File: config.mk
export PLATFORM = ihp-sg13g2
export DESIGN_NAME = tea_decrypt_ctrl_flat
export DESIGN_NICKNAME = d
export VERILOG_FILES = /design/src/rtl/tea_decrypt_ctrl_pkg.sv /design/src/rtl/tea_decrypt_ctrl_if.sv /design/src/rtl/tea_feistel_f.sv /design/src/rtl/tea_decrypt_ctrl.sv /design/src/flat_wrapper.sv
export SDC_FILE = /design/constraint.sdc
export NUM_CORES = 1
export LEC_CHECK = 0
export BUFFER_PORTS_ARGS = -buffer_cell sg13g2_buf_2
export CAP_MARGIN = 40
export CELL_PAD_IN_SITES_DETAIL_PLACEMENT = 1
export CELL_PAD_IN_SITES_GLOBAL_PLACEMENT = 1
export CORE_ASPECT_RATIO = 0.5
export CORE_UTILIZATION = 51
export CTS_BUF_LIST = sg13g2_buf_8
export CTS_CLUSTER_DIAMETER = 150
export DETAILED_ROUTE_END_ITERATION = 8
export HOLD_SLACK_MARGIN = 0.03
export PLACE_DENSITY_LB_ADDON = 0.1
export RECOVER_POWER = 50
export SETUP_SLACK_MARGIN = 0.3
export SYNTH_ARGS = -nofsm -noshare
export SYNTH_HDL_FRONTEND = slang
export SYNTH_SLANG_ARGS = --single-unit
File: constraint.sdc
create_clock -name clk -period 6.69 [get_ports clk]
set_input_delay 0.3345 -clock clk [delete_from_list [all_inputs] [get_ports clk]]
set_output_delay 0.3345 -clock clk [all_outputs]
set_load 0.02 [all_outputs]
File: src/rtl/tea_decrypt_ctrl_pkg.sv
// tea_pkg: shared TEA constants, state encoding and block/key types
// used by the decryption controller, its round function and its interface.
package tea_pkg;

    localparam logic [31:0] TEA_DELTA = 32'h9E3779B9;

    typedef enum logic [1:0] {IDLE, RUN_A, RUN_B, DONE} tea_state_t;

    // Index 3 is the most significant word, so key[3]=k0 and block[1]=v0.
    typedef logic [3:0][31:0] tea_key_t;
    typedef logic [1:0][31:0] tea_block_t;

    function automatic logic [31:0] init_sum(logic [31:0] delta, int unsigned rounds);
        return 32'(delta * rounds);
    endfunction

endpackage

File: src/rtl/tea_decrypt_ctrl_if.sv
// tea_decrypt_ctrl_if: valid/ready block-in and plaintext-out streams of the decryptor.
interface tea_decrypt_ctrl_if;
    import tea_pkg::*;

    logic       in_valid;
    logic       in_ready;
    tea_block_t cipher;
    tea_key_t   key;
    logic       out_valid;
    logic       out_ready;
    tea_block_t plain;
    logic       busy;

    modport master (
        output in_valid, cipher, key, out_ready,
        input  in_ready, out_valid, plain, busy
    );

    modport slave (
        input  in_valid, cipher, key, out_ready,
        output in_ready, out_valid, plain, busy
    );

endinterface

File: src/rtl/tea_feistel_f.sv
// tea_feistel_f: combinational TEA round function F(x, ka, kb, sum).
module tea_feistel_f (
    input  logic [31:0] x,
    input  logic [31:0] ka,
    input  logic [31:0] kb,
    input  logic [31:0] sum,
    output logic [31:0] y
);

    assign y = ((x << 4) + ka) ^ (x + sum) ^ ((x >> 5) + kb);

endmodule

File: src/rtl/tea_decrypt_ctrl.sv
// tea_decrypt_ctrl: iterative TEA decryptor sharing one round-function instance
// across two half-round cycles per round.
module tea_decrypt_ctrl
    import tea_pkg::*;
#(
    parameter int          ROUNDS = 32,
    parameter logic [31:0] DELTA  = TEA_DELTA
) (
    input logic               clk,
    input logic               rst,
    tea_decrypt_ctrl_if.slave bus
);

    localparam int          CW   = $clog2(ROUNDS) + 1;
    localparam logic [31:0] SUM0 = init_sum(DELTA, ROUNDS);

    tea_state_t    state, state_nx;
    logic [31:0]   v0, v1, sum;
    logic [31:0]   fx, fa, fb, fy;
    tea_key_t      k;
    logic [CW-1:0] cnt;
    logic          last;

    assign last = cnt == CW'(ROUNDS - 1);

    always_ff @(posedge clk or posedge rst) begin
        if (rst) state <= IDLE;
        else     state <= state_nx;
    end

    always_comb begin
        state_nx      = state;
        bus.in_ready  = state == IDLE;
        bus.out_valid = state == DONE;
        bus.busy      = state != IDLE;
        case (state)
            IDLE:    state_nx = bus.in_valid ? RUN_A : IDLE;
            RUN_A:   state_nx = RUN_B;
            RUN_B:   state_nx = last ? DONE : RUN_A;
            DONE:    state_nx = bus.out_ready ? IDLE : DONE;
            default: state_nx = IDLE;
        endcase
    end

    // RUN_A updates v1 from v0 with (k2,k3); RUN_B updates v0 from v1 with (k0,k1).
    assign fx = state == RUN_B ? v1   : v0;
    assign fa = state == RUN_B ? k[3] : k[1];
    assign fb = state == RUN_B ? k[2] : k[0];

    tea_feistel_f u_f (
        .x  (fx),
        .ka (fa),
        .kb (fb),
        .sum(sum),
        .y  (fy)
    );

    always_ff @(posedge clk or posedge rst) begin
        if (rst) begin
            v0  <= '0;
            v1  <= '0;
            sum <= '0;
            cnt <= '0;
            k   <= '0;
        end else begin
            case (state)
                IDLE: if (bus.in_valid) begin
                    v0  <= bus.cipher[1];
                    v1  <= bus.cipher[0];
                    k   <= bus.key;
                    sum <= SUM0;
                    cnt <= '0;
                end
                RUN_A: v1 <= v1 - fy;
                RUN_B: begin
                    v0  <= v0 - fy;
                    sum <= sum - DELTA;
                    cnt <= cnt + CW'(1);
                end
                default: ;
            endcase
        end
    end

    assign bus.plain = {v0, v1};

endmodule

File: src/flat_wrapper.sv
// flat-port wrapper written by rule: the top's interface ports become plain ports
module tea_decrypt_ctrl_flat import tea_pkg::*;
#(
    parameter int          ROUNDS = 32,
    parameter logic [31:0] DELTA  = TEA_DELTA
)
  (clk, rst, bus_in_valid, bus_cipher, bus_key, bus_out_ready, bus_in_ready, bus_out_valid, bus_plain, bus_busy);
  tea_decrypt_ctrl_if bus_i ();
  input logic clk;
  input logic rst;
  input wire logic [$bits(bus_i.in_valid)-1:0] bus_in_valid;
  input wire logic [$bits(bus_i.cipher)-1:0] bus_cipher;
  input wire logic [$bits(bus_i.key)-1:0] bus_key;
  input wire logic [$bits(bus_i.out_ready)-1:0] bus_out_ready;
  output wire logic [$bits(bus_i.in_ready)-1:0] bus_in_ready;
  output wire logic [$bits(bus_i.out_valid)-1:0] bus_out_valid;
  output wire logic [$bits(bus_i.plain)-1:0] bus_plain;
  output wire logic [$bits(bus_i.busy)-1:0] bus_busy;
  assign bus_i.in_valid = bus_in_valid;
  assign bus_i.cipher = bus_cipher;
  assign bus_i.key = bus_key;
  assign bus_i.out_ready = bus_out_ready;
  assign bus_in_ready = bus_i.in_ready;
  assign bus_out_valid = bus_i.out_valid;
  assign bus_plain = bus_i.plain;
  assign bus_busy = bus_i.busy;
  tea_decrypt_ctrl #(.ROUNDS(ROUNDS), .DELTA(DELTA)) u_core (.clk(clk), .rst(rst), .bus(bus_i));
endmodule
File: ihp-sg13g2_excerpts/config.mk
# Excerpt of ihp-sg13g2/config.mk
# The design's config.mk overrides what is set with ?=.
export DONT_USE_CELLS += \
sg13g2_lgcp_1 \
sg13g2_sighold \
sg13g2_slgcp_1 \
sg13g2_dfrbp_2
export IO_PLACER_V ?= Metal2
export IO_PLACER_H ?= Metal3
export CORE_MARGIN ?= 17.5
export PLACE_DENSITY ?= 0.65
export MIN_ROUTING_LAYER    ?= Metal2
export MAX_ROUTING_LAYER    ?= Metal5
File: ihp-sg13g2_excerpts/tech.lef
# Excerpt of ihp-sg13g2/lef/sg13g2_tech.lef
LAYER Metal2
  TYPE ROUTING ;
  DIRECTION VERTICAL ;
  PITCH 0.48 ;
  WIDTH 0.20 ;
END Metal2
LAYER Metal3
  TYPE ROUTING ;
  DIRECTION HORIZONTAL ;
  PITCH 0.42 ;
  WIDTH 0.20 ;
END Metal3
LAYER Metal4
  TYPE ROUTING ;
  DIRECTION VERTICAL ;
  PITCH 0.48 ;
  WIDTH 0.20 ;
END Metal4
LAYER Metal5
  TYPE ROUTING ;
  DIRECTION HORIZONTAL ;
  PITCH 0.42 ;
  WIDTH 0.20 ;
END Metal5
# Excerpt of ihp-sg13g2/lef/sg13g2_stdcell.lef
SITE CoreSite
  CLASS CORE ;
  SIZE 0.48 BY 3.78 ;
END CoreSite
File: ihp-sg13g2_excerpts/setRC.tcl
# Excerpt of ihp-sg13g2/setRC.tcl
# kohm/um and pF/um, for estimates until the routed wires are extracted.
set_layer_rc -layer Metal2 -resistance 2.53519E-03 -capacitance 1.69121E-04
set_layer_rc -layer Metal3 -resistance 1.54329E-03 -capacitance 1.82832E-04
set_layer_rc -layer Metal4 -resistance 6.31424E-04 -capacitance 1.66454E-04
set_layer_rc -layer Metal5 -resistance 6.84051E-04 -capacitance 8.57431E-05
set_wire_rc -signal -resistance 2.07259E-03 -capacitance 1.73072E-04
set_wire_rc -clock -resistance 2.48603E-03 -capacitance 1.44812E-04
File: ihp-sg13g2_excerpts/cells.lib
/* Parts of the Liberty data used for synthesis and timing (excerpt, values as in the source).
   Cells: for some kinds of gate, the type with the most instances after synthesis of the first run.
   It also covers part of the worst setup path after synthesis of the first run. Some of that path's
   arcs have their delay table, in full. Further tables are examples, with their first few index
   points only. Other cells, attributes and tables are omitted. */
/* ihp-sg13g2/lib/sg13g2_stdcell_typ_1p20V_25C.lib */
library (sg13g2_stdcell_typ_1p20V_25C) {
  delay_model : table_lookup;
  capacitive_load_unit (1,pf);
  leakage_power_unit : "1pW";
  time_unit : "1ns";
  voltage_unit : "1V";
  nom_temperature : 25;
  nom_voltage : 1.2;
  operating_conditions (sg13g2_stdcell_typ_1p20V_25C) {
    process : 1;
    temperature : 25;
    voltage : 1.2;
  }
  lu_table_template (TIMING_DELAY_7x7ds1) {
    variable_1 : input_net_transition;
    variable_2 : total_output_net_capacitance;
  }
  power_lut_template (passive_POWER_7x1ds1) {
    variable_1 : input_transition_time;
  }
  cell (sg13g2_a21oi_1) {
    area : 9.072;
    pin (Y) {
      direction : "output";
      function : "!((A1*A2)+B1)";
      max_capacitance : 0.3;
      timing () {
        related_pin : "A2";
        timing_sense : negative_unate;
        timing_type : combinational;
        cell_rise (TIMING_DELAY_7x7ds1) {
          index_1 ("0.0186, 0.0966, 0.174, 0.3294, 0.6408, 1.263, 2.5074");
          index_2 ("0.001, 0.0234, 0.039, 0.0648, 0.108, 0.18, 0.3");
          values ( \
            "0.0549455, 0.186451, 0.276798, 0.42621, 0.675843, 1.09195, 1.7847", \
            "0.0831245, 0.219637, 0.310125, 0.459486, 0.709508, 1.12567, 1.81979", \
            "0.100136, 0.247476, 0.338835, 0.488364, 0.738427, 1.15533, 1.84734", \
            "0.12236, 0.296557, 0.393826, 0.546295, 0.796906, 1.21322, 1.90683", \
            "0.149599, 0.375366, 0.487611, 0.654506, 0.914106, 1.33362, 2.02739", \
            "0.180584, 0.486707, 0.627909, 0.826543, 1.11728, 1.56075, 2.26428", \
            "0.221985, 0.635455, 0.826465, 1.08257, 1.43728, 1.94731, 2.70578" \
          );
        }
      }
    }
    pin (A1) {
      direction : "input";
      capacitance : 0.00301392;
    }
    pin (A2) {
      direction : "input";
      capacitance : 0.00304949;
    }
    pin (B1) {
      direction : "input";
      capacitance : 0.00287829;
    }
  }
  cell (sg13g2_buf_1) {
    area : 7.2576;
    cell_leakage_power : 110.317;
    pin (X) {
      direction : "output";
      function : "A";
      max_capacitance : 0.3;
    }
    pin (A) {
      direction : "input";
      capacitance : 0.00226339;
    }
  }
  cell (sg13g2_dfrbpq_1) {
    area : 48.9888;
    cell_leakage_power : 510.516;
    pin (Q) {
      direction : "output";
      function : "IQ";
      max_capacitance : 0.3;
    }
    pin (CLK) {
      direction : "input";
      capacitance : 0.00276968;
      internal_power () {
        rise_power (passive_POWER_7x1ds1) {
          index_1 ("0.0186, 0.0966");
          values ( \
            "0.0110468, 0.0106605" \
          );
        }
      }
    }
    pin (D) {
      direction : "input";
      capacitance : 0.00141962;
    }
    pin (RESET_B) {
      direction : "input";
      capacitance : 0.00508666;
    }
    ff (IQ,IQN) {
      clear : "RESET_B'";
      clocked_on : "CLK";
      next_state : "D";
    }
  }
  cell (sg13g2_nand2b_2) {
    area : 14.5152;
    pin (Y) {
      direction : "output";
      function : "!(!A_N*B)";
      max_capacitance : 0.6;
      timing () {
        related_pin : "A_N";
        timing_sense : positive_unate;
        timing_type : combinational;
        cell_rise (TIMING_DELAY_7x7ds1) {
          index_1 ("0.0186, 0.0966, 0.174, 0.3294, 0.6408, 1.263, 2.5074");
          index_2 ("0.001, 0.0468, 0.078, 0.1296, 0.216, 0.36, 0.6");
          values ( \
            "0.0679004, 0.13623, 0.179769, 0.251552, 0.371601, 0.570745, 0.902864", \
            "0.107314, 0.176272, 0.219833, 0.291523, 0.411156, 0.610886, 0.943022", \
            "0.133942, 0.204032, 0.247426, 0.319054, 0.438709, 0.63826, 0.970171", \
            "0.172589, 0.24539, 0.288625, 0.359612, 0.479198, 0.677945, 1.0105", \
            "0.227716, 0.306691, 0.349367, 0.420226, 0.53914, 0.737793, 1.06937", \
            "0.300297, 0.393859, 0.437776, 0.508459, 0.626295, 0.824276, 1.15468", \
            "0.395982, 0.512954, 0.56183, 0.633135, 0.750151, 0.946037, 1.2761" \
          );
        }
      }
    }
    pin (A_N) {
      direction : "input";
      capacitance : 0.00219968;
    }
    pin (B) {
      direction : "input";
      capacitance : 0.00561566;
    }
  }
  cell (sg13g2_nor2_1) {
    area : 7.2576;
    cell_leakage_power : 82.9235;
    pin (Y) {
      direction : "output";
      function : "!(A+B)";
      max_capacitance : 0.3;
      timing () {
        related_pin : "B";
        timing_sense : negative_unate;
        timing_type : combinational;
        cell_fall (TIMING_DELAY_7x7ds1) {
          index_1 ("0.0186, 0.0966, 0.174, 0.3294, 0.6408, 1.263, 2.5074");
          index_2 ("0.001, 0.0234, 0.039, 0.0648, 0.108, 0.18, 0.3");
          values ( \
            "0.0219387, 0.0737406, 0.108211, 0.165142, 0.260506, 0.419373, 0.68405", \
            "0.0431965, 0.119781, 0.157191, 0.215366, 0.310773, 0.469518, 0.734276", \
            "0.0545436, 0.154157, 0.198188, 0.261703, 0.359724, 0.518755, 0.783124", \
            "0.0688692, 0.205559, 0.262306, 0.339533, 0.449556, 0.615191, 0.880689", \
            "0.0873237, 0.280785, 0.358076, 0.459941, 0.597672, 0.790102, 1.0737", \
            "0.10902, 0.384406, 0.495475, 0.63532, 0.822689, 1.06863, 1.40788", \
            "0.131103, 0.515321, 0.67762, 0.882984, 1.14255, 1.48329, 1.92656" \
          );
        }
      }
    }
    pin (A) {
      direction : "input";
      capacitance : 0.00304068;
    }
    pin (B) {
      direction : "input";
      capacitance : 0.00291906;
    }
  }
  cell (sg13g2_xnor2_1) {
    area : 14.5152;
    cell_leakage_power : 194.767;
    pin (Y) {
      direction : "output";
      function : "!(A^B)";
      max_capacitance : 0.3;
    }
    pin (A) {
      direction : "input";
      capacitance : 0.00562179;
    }
    pin (B) {
      direction : "input";
      capacitance : 0.00508831;
    }
  }
}
Use of the excerpt's cells after synthesis of the first run
instances and area
  cell type                      number  area (um2)
  xnor2_1                        275     3991.7
  buf_1                          248     1799.9
  dfrbpq_1                       232     11365.4
  nor2_1                         228     1654.7
  a21oi_1                        123     1115.9
  nand2b_2                       1       14.5
  types not in the excerpt (31)  1429    15731.6
  all cells                      2536    35673.7

Worst setup path after synthesis of the first run, arc by arc
OpenSTA, ideal clock, no wires.

launch
  path kind = register -> register
  launch clock arrival = 0.0000 ns

arc by arc
  cell type        pins    transitions  input transition (ns)  fanout  load (pF)  arc delay (ns)  output arrival (ns)
  dfrbpq_1         CLK->Q  rise->rise   0.0000                 1       0.0173     0.1948          0.1948
  buf_16           A->X    rise->rise   0.0798                 10      0.0270     0.0907          0.2856
  nand2b_2         A_N->Y  rise->rise   0.0236                 1       0.0087     0.0819          0.3675
  buf_8            A->X    rise->rise   0.0358                 7       0.0393     0.0792          0.4467
  mux2_2           S->X    rise->fall   0.0336                 1       0.0084     0.1791          0.6258
  buf_8            A->X    fall->fall   0.0455                 6       0.0190     0.0822          0.7081
  a221oi_1         A2->Y   fall->rise   0.0236                 2       0.0060     0.1654          0.8735
  nor2_1           A->Y    rise->fall   0.1466                 1       0.0030     0.0686          0.9421
  a221oi_1         B2->Y   fall->rise   0.0439                 1       0.0039     0.1423          1.0843
  buf_4            A->X    rise->rise   0.1187                 4       0.0145     0.1323          1.2166
  o21ai_1          B1->Y   rise->fall   0.0362                 3       0.0116     0.0819          1.2986
  nand3_1          A->Y    fall->rise   0.0889                 1       0.0023     0.0516          1.3502
  [13 not listed]  --      --           --                     --      --         --              --
  a21oi_1          A2->Y   fall->rise   0.0372                 4       0.0113     0.1226          2.8966
  nor2_1           B->Y    rise->fall   0.1215                 1       0.0036     0.0564          2.9530
  buf_4            A->X    fall->fall   0.0517                 10      0.0319     0.0999          3.0529
  nor4_1           C->Y    fall->rise   0.0398                 1       0.0057     0.1602          3.2131
  nor4_2           B->Y    rise->fall   0.1581                 3       0.0082     0.0886          3.3017
  a221oi_1         B2->Y   fall->rise   0.0564                 2       0.0086     0.1891          3.4909
  o21ai_1          A1->Y   rise->fall   0.1763                 3       0.0113     0.1441          3.6350
  a221oi_1         A1->Y   fall->rise   0.1005                 3       0.0116     0.2321          3.8670
  nand2_1          A->Y    rise->fall   0.2125                 1       0.0060     0.1024          3.9694
  a21oi_2          A2->Y   fall->rise   0.0784                 1       0.0056     0.0862          4.0557
  xnor2_1          A->Y    rise->fall   0.0564                 1       0.0030     0.0710          4.1267
  a221oi_1         A2->Y   fall->rise   0.0417                 1       0.0014     0.1312          4.2579

at the end point
  arrival = 4.2579 ns
  data required time = 6.5511 ns
  slack = 2.2932 ns

==> results of run 1 <==
[metal layers]
layer | part of all wire [%] | global-route usage [%] | vias up
Metal2 | 54 | 31.0 | 8405
Metal3 | 43 | 19.9 | 352
Metal5 | 0.0056 | 0 | -
Metal1 | - | - | 9141
Metal4 | 2.9 | 0.330 | 2
[worst max-delay path, delay by kind of cell, from the launching register on]
family                 cells  cell delay [ps]
flip-flops                 1              250
XOR/XNOR                   3              550
buffers and inverters      3              560
multiplexers               1              180
AO/OA/AOI/OAI             15             2960
AND/OR/NAND/NOR            8             1240
[final timing paths]
kind / from / endpoint / slack [ps]
setup / recovery: u_core.state[1]$_DFF_PP0_ / u_core.v1[31]$_DFFE_PP0P_ / 820
hold / removal: bus_out_ready / u_core.state[1]$_DFF_PP0_ / 210
setup reg to reg: u_core.state[1]$_DFF_PP0_ / u_core.v1[31]$_DFFE_PP0P_ / 820
hold reg to reg: u_core.cnt[0]$_DFFE_PP0P_ / u_core.cnt[0]$_DFFE_PP0P_ / 300
max in group asynchronous: rst / u_core.v1[6]$_DFFE_PP0P_ / 4900
min in group asynchronous: rst / u_core.k[95]$_DFFE_PP0P_ / 310
[through the flow]
| step | worst slack [ps] | cells | hold WS [ps] | utilization (%) |
|---|---|---|---|---|
| after floorplan | 2220 | 2536 | 273 | - |
| after global routing | 302 | 2749 | 157 | 54.8 |
| after global placement | 1030 | 2701 | 293 | 53.5 |
| final | 822 | 2749 | 206 | 54.8 |
| after CTS | 713 | 2742 | 168 | 54.9 |
| after detailed placement | 741 | 2701 | 300 | 53.5 |
[cell type report]
type | count | area share, %
repair buffers | 480 | 10.2
flip-flops and latches | 232 | 30.0
multi-input cells | 1888 | 55.8
inverters | 108 | 1.56
clock buffers | 41 | 2.55
[flip-flops by register name, summed over array words and instances (netlist names)]
signal	count
u_core.v0	32
u_core.cnt	6
u_core.k	128
u_core.v1	32
u_core.sum	32
u_core.state	2
[cells in the mapped netlist, types with 43 or more instances]
cell type / count
xnor2_1: 275
buf_1: 248
dfrbpq_1: 232
nor2_1: 228
mux2_1: 218
o21ai_1: 200
nand2_1: 196
a21oi_1: 123
inv_1: 107
nor3_1: 81
a22oi_1: 75
nand3_1: 75
a221oi_1: 69
xor2_1: 66
or2_1: 53
a21o_1: 48
and2_1: 43
[cell families after synthesis]
group | synth area share, %
AND/OR/NAND/NOR | 19.0
AO/OA/AOI/OAI | 15.3
buffers and inverters | 8.91
XOR/XNOR | 13.9
flip-flops | 31.9
multiplexers | 11.1
==> out/results.ini, run 1 <==
[critical_path]
cpMaxStageDelayCell=xnor2_1
critPathLaunchType=flop
crit_fanout=8
critPathRequiredTime_ps=6860
crit_arrival_ps=6040
worstSetupPathType=reg -> reg
worst_setup_path_end_kind=flop
crit_path_frequent_cell=a221oi_1
reg2reg_depth=30
critPathMaxStageDelay_ps=310

[logic_synthesis]
synth.cell_area_um2=35700
syn_inst=2536
synth_top_area_share_pct=31.9
syn_nets=2732
seq_area_frac_synth_pct=31.9
synth-seq-cells=232
ys.flop_type=dfrbpq_1
synth_area_leaders=dfrbpq_1 32%, xnor2_1 11%, mux2_1 11%, o21ai_1 5.1%, buf_1 5.0%
synth_top_area_cell=dfrbpq_1
ys_warn_count=1
postSynthAreaPerCell_um2=14.1
synth.distinct_cells=37

[floorplanning]
io_pins=263
tap_cells=0
start_util_pct=51.6
core_area_um2=69200
die_y_um=222
die-area_um2=90800
die_w_um=409
rows=49

[sta]
period_share_pct=87.7
setup_viol=0
final_hold_viol_count=0
rsz0062_at_grt=false
fin_tns_setup_ps=0
drv_slew=0
worst_slew_pin_slew_ps=558
drv_fanout=0
clock_skew_ps=18.8
fin_crit_ps=5870
max-slew-margin-rel_pct=77.8
max_freq_mhz=170

[cells_and_area]
mostFrequentLayoutCells=281 x buf_1, 275 x xnor2_1, 232 x dfrbpq_1
stdcell_area_um2=37900
antenna_cells=0
final_common_cell=buf_1
seqCellArea_um2=11400
nNetsFinal=2944
drive_above_1_share_pct=9.28
areaGrowthSynthToFinish_pct=6.25
n_fill_cell=4814
multi_input_area_um2=21100

[detailed_routing]
drtAntennaViolNets=0
first_pass_iters=4
drc=0
wl_per_cell_um=32.4
drt_wl_total_um=89100
via_count=17900
drt-metal2-wl_um=47900
avgViaCountPerCell=6.51
wl_metal4_um=2560
first_iter_violations=905
wl_metal3_um=38600

[min_path]
worstHoldPathType=in -> reg
hold_depth=2

[global_routing]
grt.total_usage_pct=12.5
overflow=0
grt_pass1_vias=18700
antenna_found_initial=0
grt_max_degree=9
grt_pass1_wl_um=134000

[clocking]
clock_sinks=232
worstSkewPairLatency_ps=310
cts_setup_buffers=0
htree_levels=3
root_buffer=buf_8
post_cts_resized=0
tritoncts=built
postCtsHoldBufs=0
clk_pin_slew_worst_paths_ps=40
cts_buffer_depth=3
cts_made_buffers=38

[job]
max_cap_viol_count=0

[placed_design]
hpwl_um=72900
io_buffers=262
dpl_cell_area_um2=37000
routabilityCongestion=0.513

[status]
status=finished, final reports clean

Power of run 1 is left out: the tool's default activity adds up to more than one toggle a clock period on the data nets, which glitch-free logic cannot reach.
==> run 2: changes to the inputs <==
--- a/config.mk
+++ b/config.mk
@@ -11,10 +11,11 @@
 export CELL_PAD_IN_SITES_GLOBAL_PLACEMENT = 1
 export CORE_ASPECT_RATIO = 0.5
 export CORE_UTILIZATION = 51
-export CTS_BUF_LIST = sg13g2_buf_8
+export CTS_BUF_LIST = sg13g2_buf_2
 export CTS_CLUSTER_DIAMETER = 150
 export DETAILED_ROUTE_END_ITERATION = 8
 export HOLD_SLACK_MARGIN = 0.03
+export MAX_ROUTING_LAYER = Metal4
 export PLACE_DENSITY_LB_ADDON = 0.1
 export RECOVER_POWER = 50
 export SETUP_SLACK_MARGIN = 0.3
==> out/results.ini, run 2 (synthesis results as in run 1) <==
[critical_path]
crit_fanout=8  ; unchanged
critPathLaunchType=flop
worstSetupPathType=reg -> reg
crit_arrival_ps=6300  ; +260 ps
cpMaxStageDelayCell=nor2b_1
critPathMaxStageDelay_ps=420  ; +110 ps
crit_path_frequent_cell=a221oi_1
critPathRequiredTime_ps=7040  ; +180 ps
worst_setup_path_end_kind=flop

[status]
status=finished, final reports clean

[sta]
rsz0062_at_grt=false
setup_viol=0  ; unchanged
max_freq_mhz=168  ; -1.4%
clock_skew_ps=73.9  ; +55.1 ps
max-slew-margin-rel_pct=77.2  ; -0.53 points
drv_slew=0  ; unchanged
worst_slew_pin_slew_ps=571  ; +13.4 ps
holdWs_ps=90.7  ; -116 ps
period_share_pct=88.9  ; +1.2 points
drv_fanout=0  ; unchanged
worst_slack_ps=740  ; -81.9 ps
fin_crit_ps=5950  ; +81.9 ps
fin_tns_setup_ps=0  ; unchanged
final_hold_viol_count=0  ; unchanged

[floorplanning]
core_area_um2=69200  ; unchanged
rows=49  ; unchanged
io_pins=263  ; unchanged
die_w_um=409  ; unchanged
die_y_um=222  ; unchanged
tap_cells=0  ; unchanged
die-area_um2=90800  ; unchanged
start_util_pct=51.6  ; unchanged

[global_routing]
grt.total_usage_pct=18.3  ; +5.7 points
antenna_found_initial=1  ; +1
grt_pass1_vias=19600  ; +4.7%
overflow=0  ; unchanged
grt_pass1_wl_um=142000  ; +5.5%
grt_max_degree=9  ; unchanged

[detailed_routing]
avgViaCountPerCell=6.47  ; -0.64%
wl_per_cell_um=32.5  ; +0.37%
drc=0  ; unchanged
drt_wl_total_um=94900  ; +6.5%
drtAntennaViolNets=0  ; unchanged
first_pass_iters=5  ; +1
via_count=18900  ; +5.4%
first_iter_violations=1066  ; +18%

[clocking]
cts_buffer_depth=3  ; unchanged
root_buffer=buf_2
htree_levels=3  ; unchanged
clock_sinks=232  ; unchanged
cts_made_buffers=38  ; unchanged
worstSkewPairLatency_ps=540  ; +230 ps
tritoncts=built
clk_pin_slew_worst_paths_ps=100  ; +60 ps

[placed_design]
io_buffers=262  ; unchanged
hpwl_um=72900  ; unchanged
dp_slack_ps=741  ; unchanged
routabilityCongestion=0.638  ; +24%
placed_cells=2701  ; unchanged

[cells_and_area]
max_flop_register=u_core.k
drive_above_1_share_pct=9.13  ; -0.15 points
areaGrowthSynthToFinish_pct=12.2
final_common_cell=xnor2_1
mostFrequentLayoutCells=275 x xnor2_1, 270 x buf_1, 250 x buf_2
nNetsFinal=3110  ; +5.6%
fin_cells=2916  ; +6.1%
largest_reg_flops=128  ; unchanged

[job]
max_cap_viol_count=0  ; unchanged

[min_path]
worstHoldPathType=in -> reg

## run 2: cell types whose count changed in the layout (fill, tap and decap cells not counted)
cell           delta
buf_8            -41
buf_1            -11
dlygate4sd3_1   +166
antennanp         +1
buf_2            +52
## run 2: layer usage
metal   vias to the layer above  wire [µm]  track usage (%)
Metal5                        -          0                -
Metal3                      440      39900             20.4
Metal1                     9455          -                -
Metal4                        0       2900            0.387
Metal2                     8970      52000             33.4
## run 2: critical path: cells and delay by family (launching register included)
kind | cells | cell delay, ps
compound gates | 12 | 1980
xor+xnor | 2 | 430
buf+inv | 2 | 630
flops | 1 | 280
mux | 1 | 230
simple gates | 11 | 2190
## run 2: metrics by stage
stage	instance area (µm²)	util [%]
floorplan	35700	-
global placement	37000	53.5
detailed placement	37000	53.5
CTS	39800	57.6
global route	40000	57.9
finish	40000	57.9
## run 2: final cells by class
class | instances | area [µm²]
fill | 4758 | 29100
timing repair buffer | 646 | 6580
sequential | 232 | 11400
antenna | 1 | 5.44
inverter | 108 | 590
clock buffer | 41 | 372
multi-input combinational | 1888 | 21100
## run 2: worst paths after layout
| check | depth (start not counted) | slack (ps) | startpoint | to |
|---|---|---|---|---|
| min reg2reg | 1 | 320 | u_core.cnt[0]$_DFFE_PP0P_ | u_core.cnt[0]$_DFFE_PP0P_ |
| max reg2reg | 28 | 740 | u_core.state[1]$_DFF_PP0_ | u_core.v0[31]$_DFFE_PP0P_ |
| min | 5 | 90 | bus_cipher[53] | u_core.v0[21]$_DFFE_PP0P_ |
| max in group asynchronous | 8 | 5020 | rst | u_core.v1[6]$_DFFE_PP0P_ |
| min in group asynchronous | 2 | 150 | rst | u_core.k[63]$_DFFE_PP0P_ |
| max | 28 | 740 | u_core.state[1]$_DFF_PP0_ | u_core.v0[31]$_DFFE_PP0P_ |
## run 2: what timing repair did
action,CTS,global route
setup buffers,0,7
gates resized for setup,0,1
endpoints found under the setup margin,0,6
hold endpoints to repair,152,15
hold buffers,151,15
Power of run 2 is left out for the same reason.
==> run 3: changes to the inputs <==
--- a/config.mk
+++ b/config.mk
@@ -5,20 +5,20 @@
 export SDC_FILE = /design/constraint.sdc
 export NUM_CORES = 1
 export LEC_CHECK = 0
+export ABC_AREA = 1
 export BUFFER_PORTS_ARGS = -buffer_cell sg13g2_buf_2
 export CAP_MARGIN = 40
-export CELL_PAD_IN_SITES_DETAIL_PLACEMENT = 1
-export CELL_PAD_IN_SITES_GLOBAL_PLACEMENT = 1
 export CORE_ASPECT_RATIO = 0.5
-export CORE_UTILIZATION = 51
+export CORE_UTILIZATION = 55
 export CTS_BUF_LIST = sg13g2_buf_2
 export CTS_CLUSTER_DIAMETER = 150
 export DETAILED_ROUTE_END_ITERATION = 8
 export HOLD_SLACK_MARGIN = 0.03
 export MAX_ROUTING_LAYER = Metal4
-export PLACE_DENSITY_LB_ADDON = 0.1
+export PLACE_DENSITY = 0.77
 export RECOVER_POWER = 50
 export SETUP_SLACK_MARGIN = 0.3
+export SLEW_MARGIN = 20
 export SYNTH_ARGS = -nofsm -noshare
 export SYNTH_HDL_FRONTEND = slang
 export SYNTH_SLANG_ARGS = --single-unit
==> out/results.ini, run 3 <==
[status]
status=finished, final reports clean

[floorplanning]
core_area_um2=59100  ; -15%
die-area_um2=80000  ; -12%
io_pins=263  ; unchanged
tap_cells=0  ; unchanged
rows=45  ; -8.2%
die_y_um=209  ; -5.9%
start_util_pct=56.3  ; +4.7 points
die_w_um=383  ; -6.4%

[logic_synthesis]
syn_inst=2546  ; +0.39%
synth_area_leaders=dfrbpq_1 34%, nand2_1 9.7%, mux2_1 7.0%, o21ai_1 6.8%, xnor2_1 5.9%
synth-seq-cells=232  ; unchanged
synth.distinct_cells=34  ; -8.1%
syn_nets=2742  ; +0.37%
synth.cell_area_um2=33300  ; -6.7%
seq_area_frac_synth_pct=34.1  ; +2.3 points
synth_top_area_cell=dfrbpq_1
postSynthAreaPerCell_um2=13.1  ; -7.0%
ys_warn_count=1  ; unchanged
synth.most_common_cell=nand2_1
ys_top_cells_by_count=444 x nand2_1, 261 x nor2_1, 249 x inv_1, 249 x o21ai_1, 232 x dfrbpq_1
ys.flop_type=dfrbpq_1
synth_top_area_share_pct=34.1  ; +2.3 points

[global_routing]
antenna_found_initial=0  ; -1
grt_pass1_vias=17600  ; -9.8%
grt_pass1_wl_um=115000  ; -19%
grt_max_degree=9  ; unchanged
grt.total_usage_pct=16.2  ; -2.0 points
overflow=0  ; unchanged

[sta]
max-slew-margin-rel_pct=77.3  ; about the same
period_share_pct=75.9  ; -13 points
fin_tns_setup_ps=0  ; unchanged
drv_fanout=0  ; unchanged
fin_crit_ps=5080  ; -873 ps
rsz0062_at_grt=false
clock_skew_ps=56.1  ; -17.7 ps
holdWs_ps=102  ; +11.4 ps
drv_slew=0  ; unchanged
final_hold_viol_count=0  ; unchanged
worst_slew_pin_slew_ps=569  ; -1.85 ps
max_freq_mhz=197  ; +17%
setup_viol=0  ; unchanged

[cells_and_area]
nNetsFinal=3231  ; +3.9%
final_common_cell=nand2_1
max_flop_register=u_core.k
fin_cells=3036  ; +4.1%
largest_reg_flops=128  ; unchanged
areaGrowthSynthToFinish_pct=14.3
mostFrequentLayoutCells=444 x nand2_1, 262 x nor2_1, 249 x o21ai_1, 249 x inv_1, 248 x buf_2
antenna_cells=0  ; -1
drive_above_1_share_pct=13.6  ; +4.5 points

[clocking]
postCtsHoldBufs=137  ; -9.3%
clk_pin_slew_worst_paths_ps=100  ; about the same
cts_made_buffers=38  ; unchanged
post_cts_resized=0  ; unchanged
clock_sinks=232  ; unchanged
root_buffer=buf_2
tritoncts=built
cts_setup_buffers=0  ; unchanged
worstSkewPairLatency_ps=530  ; about the same
cts_buffer_depth=3  ; unchanged
htree_levels=3  ; unchanged

[placed_design]
io_buffers=262  ; unchanged
placed_cells=2836  ; +5.0%
hpwl_um=59000  ; -19%
routabilityCongestion=0.605  ; -5.1%

[critical_path]
critPathLaunchType=flop
worstSetupPathType=reg -> reg
crit_arrival_ps=5480  ; -820 ps
crit_path_frequent_cell=nand2_2
r2r-end=u_core.v0[31]$_DFFE_PP0P_
startpoint=u_core.state[0]$_DFF_PP0_
critPathRequiredTime_ps=7090  ; +50 ps
r2r_setup_slack_ps=1610  ; +870 ps
endpoint=u_core.v0[31]$_DFFE_PP0P_
crit_fanout=8  ; unchanged
reg2reg_depth=41  ; +46%
cpMaxStageDelayCell=dfrbpq_1
critPathMaxStageDelay_ps=350  ; -70 ps
r2r_start=u_core.state[0]$_DFF_PP0_
worst_setup_path_end_kind=flop

[detailed_routing]
avgViaCountPerCell=5.83  ; -9.9%
drt_wl_total_um=74300  ; -22%
via_count=17700  ; -6.2%
drtAntennaViolNets=0  ; unchanged
first_iter_violations=1031  ; -3.3%
drc=0  ; unchanged
wl_per_cell_um=24.5  ; -25%
first_pass_iters=4  ; -1

[min_path]
hp-start=bus_cipher[35]
worstHoldPathType=in -> reg

[job]
max_cap_viol_count=0  ; unchanged

run 3: cells by family (layout without fill, tap and decap cells):
kind of cell / after synthesis / in the layout / share of synthesized area, %
simple gates: 1210 / 1210 / 30.1
compound gates: 415 / 415 / 11.9
mux: 128 / 128 / 6.98
flops: 232 / 232 / 34.1
buf+inv: 383 / 873 / 9.08
xor+xnor: 178 / 178 / 7.76
run 3: worst max-delay path: cells and delay by family (launching register included):
kind / cells / cell delay (ps)
simple gates: 26 / 2010
buf+inv: 10 / 1780
xor+xnor: 4 / 730
flops: 1 / 350
compound gates: 1 / 80
run 3: worst min-delay path by stage:
stage / to / slack, ps / cells after the start
detailed placement: u_core.sum[14]$_DFFE_PP0P_ / 300 / 2
floorplan: u_core.sum[14]$_DFFE_PP0P_ / 270 / 2
CTS: u_core.v1[28]$_DFFE_PP0P_ / 60 / 3
global route: u_core.v0[7]$_DFFE_PP0P_ / 30 / 4
global placement: u_core.sum[14]$_DFFE_PP0P_ / 290 / 2
finish: u_core.v0[3]$_DFFE_PP0P_ / 100 / 4
run 3: cell type report:
cell class | count | area [µm²]
repair buffers | 555 | 5850
clock buffers | 41 | 372
flip-flops and latches | 232 | 11400
fillers | 3091 | 21000
inverters | 277 | 1580
multi-input cells | 1931 | 18900
run 3: layer usage:
layer	wire length, µm	GRT usage (%)	vias to the layer above
Metal5	0	-	-
Metal4	2520	0.0421	0
Metal3	30900	18.2	437
Metal2	40800	29.9	7996
Metal1	-	-	9265
run 3: metrics by stage:
step | worst slack (ps) | instance area, µm² | util [%]
floorplan | 2220 | 33300 | -
detailed placement | 1750 | 35200 | 59.6
finish | 1610 | 38100 | 64.4
global route | 1190 | 38100 | 64.4
global placement | 2040 | 35200 | 59.6
CTS | 1720 | 37800 | 64.0
Power of run 3 is left out for the same reason.
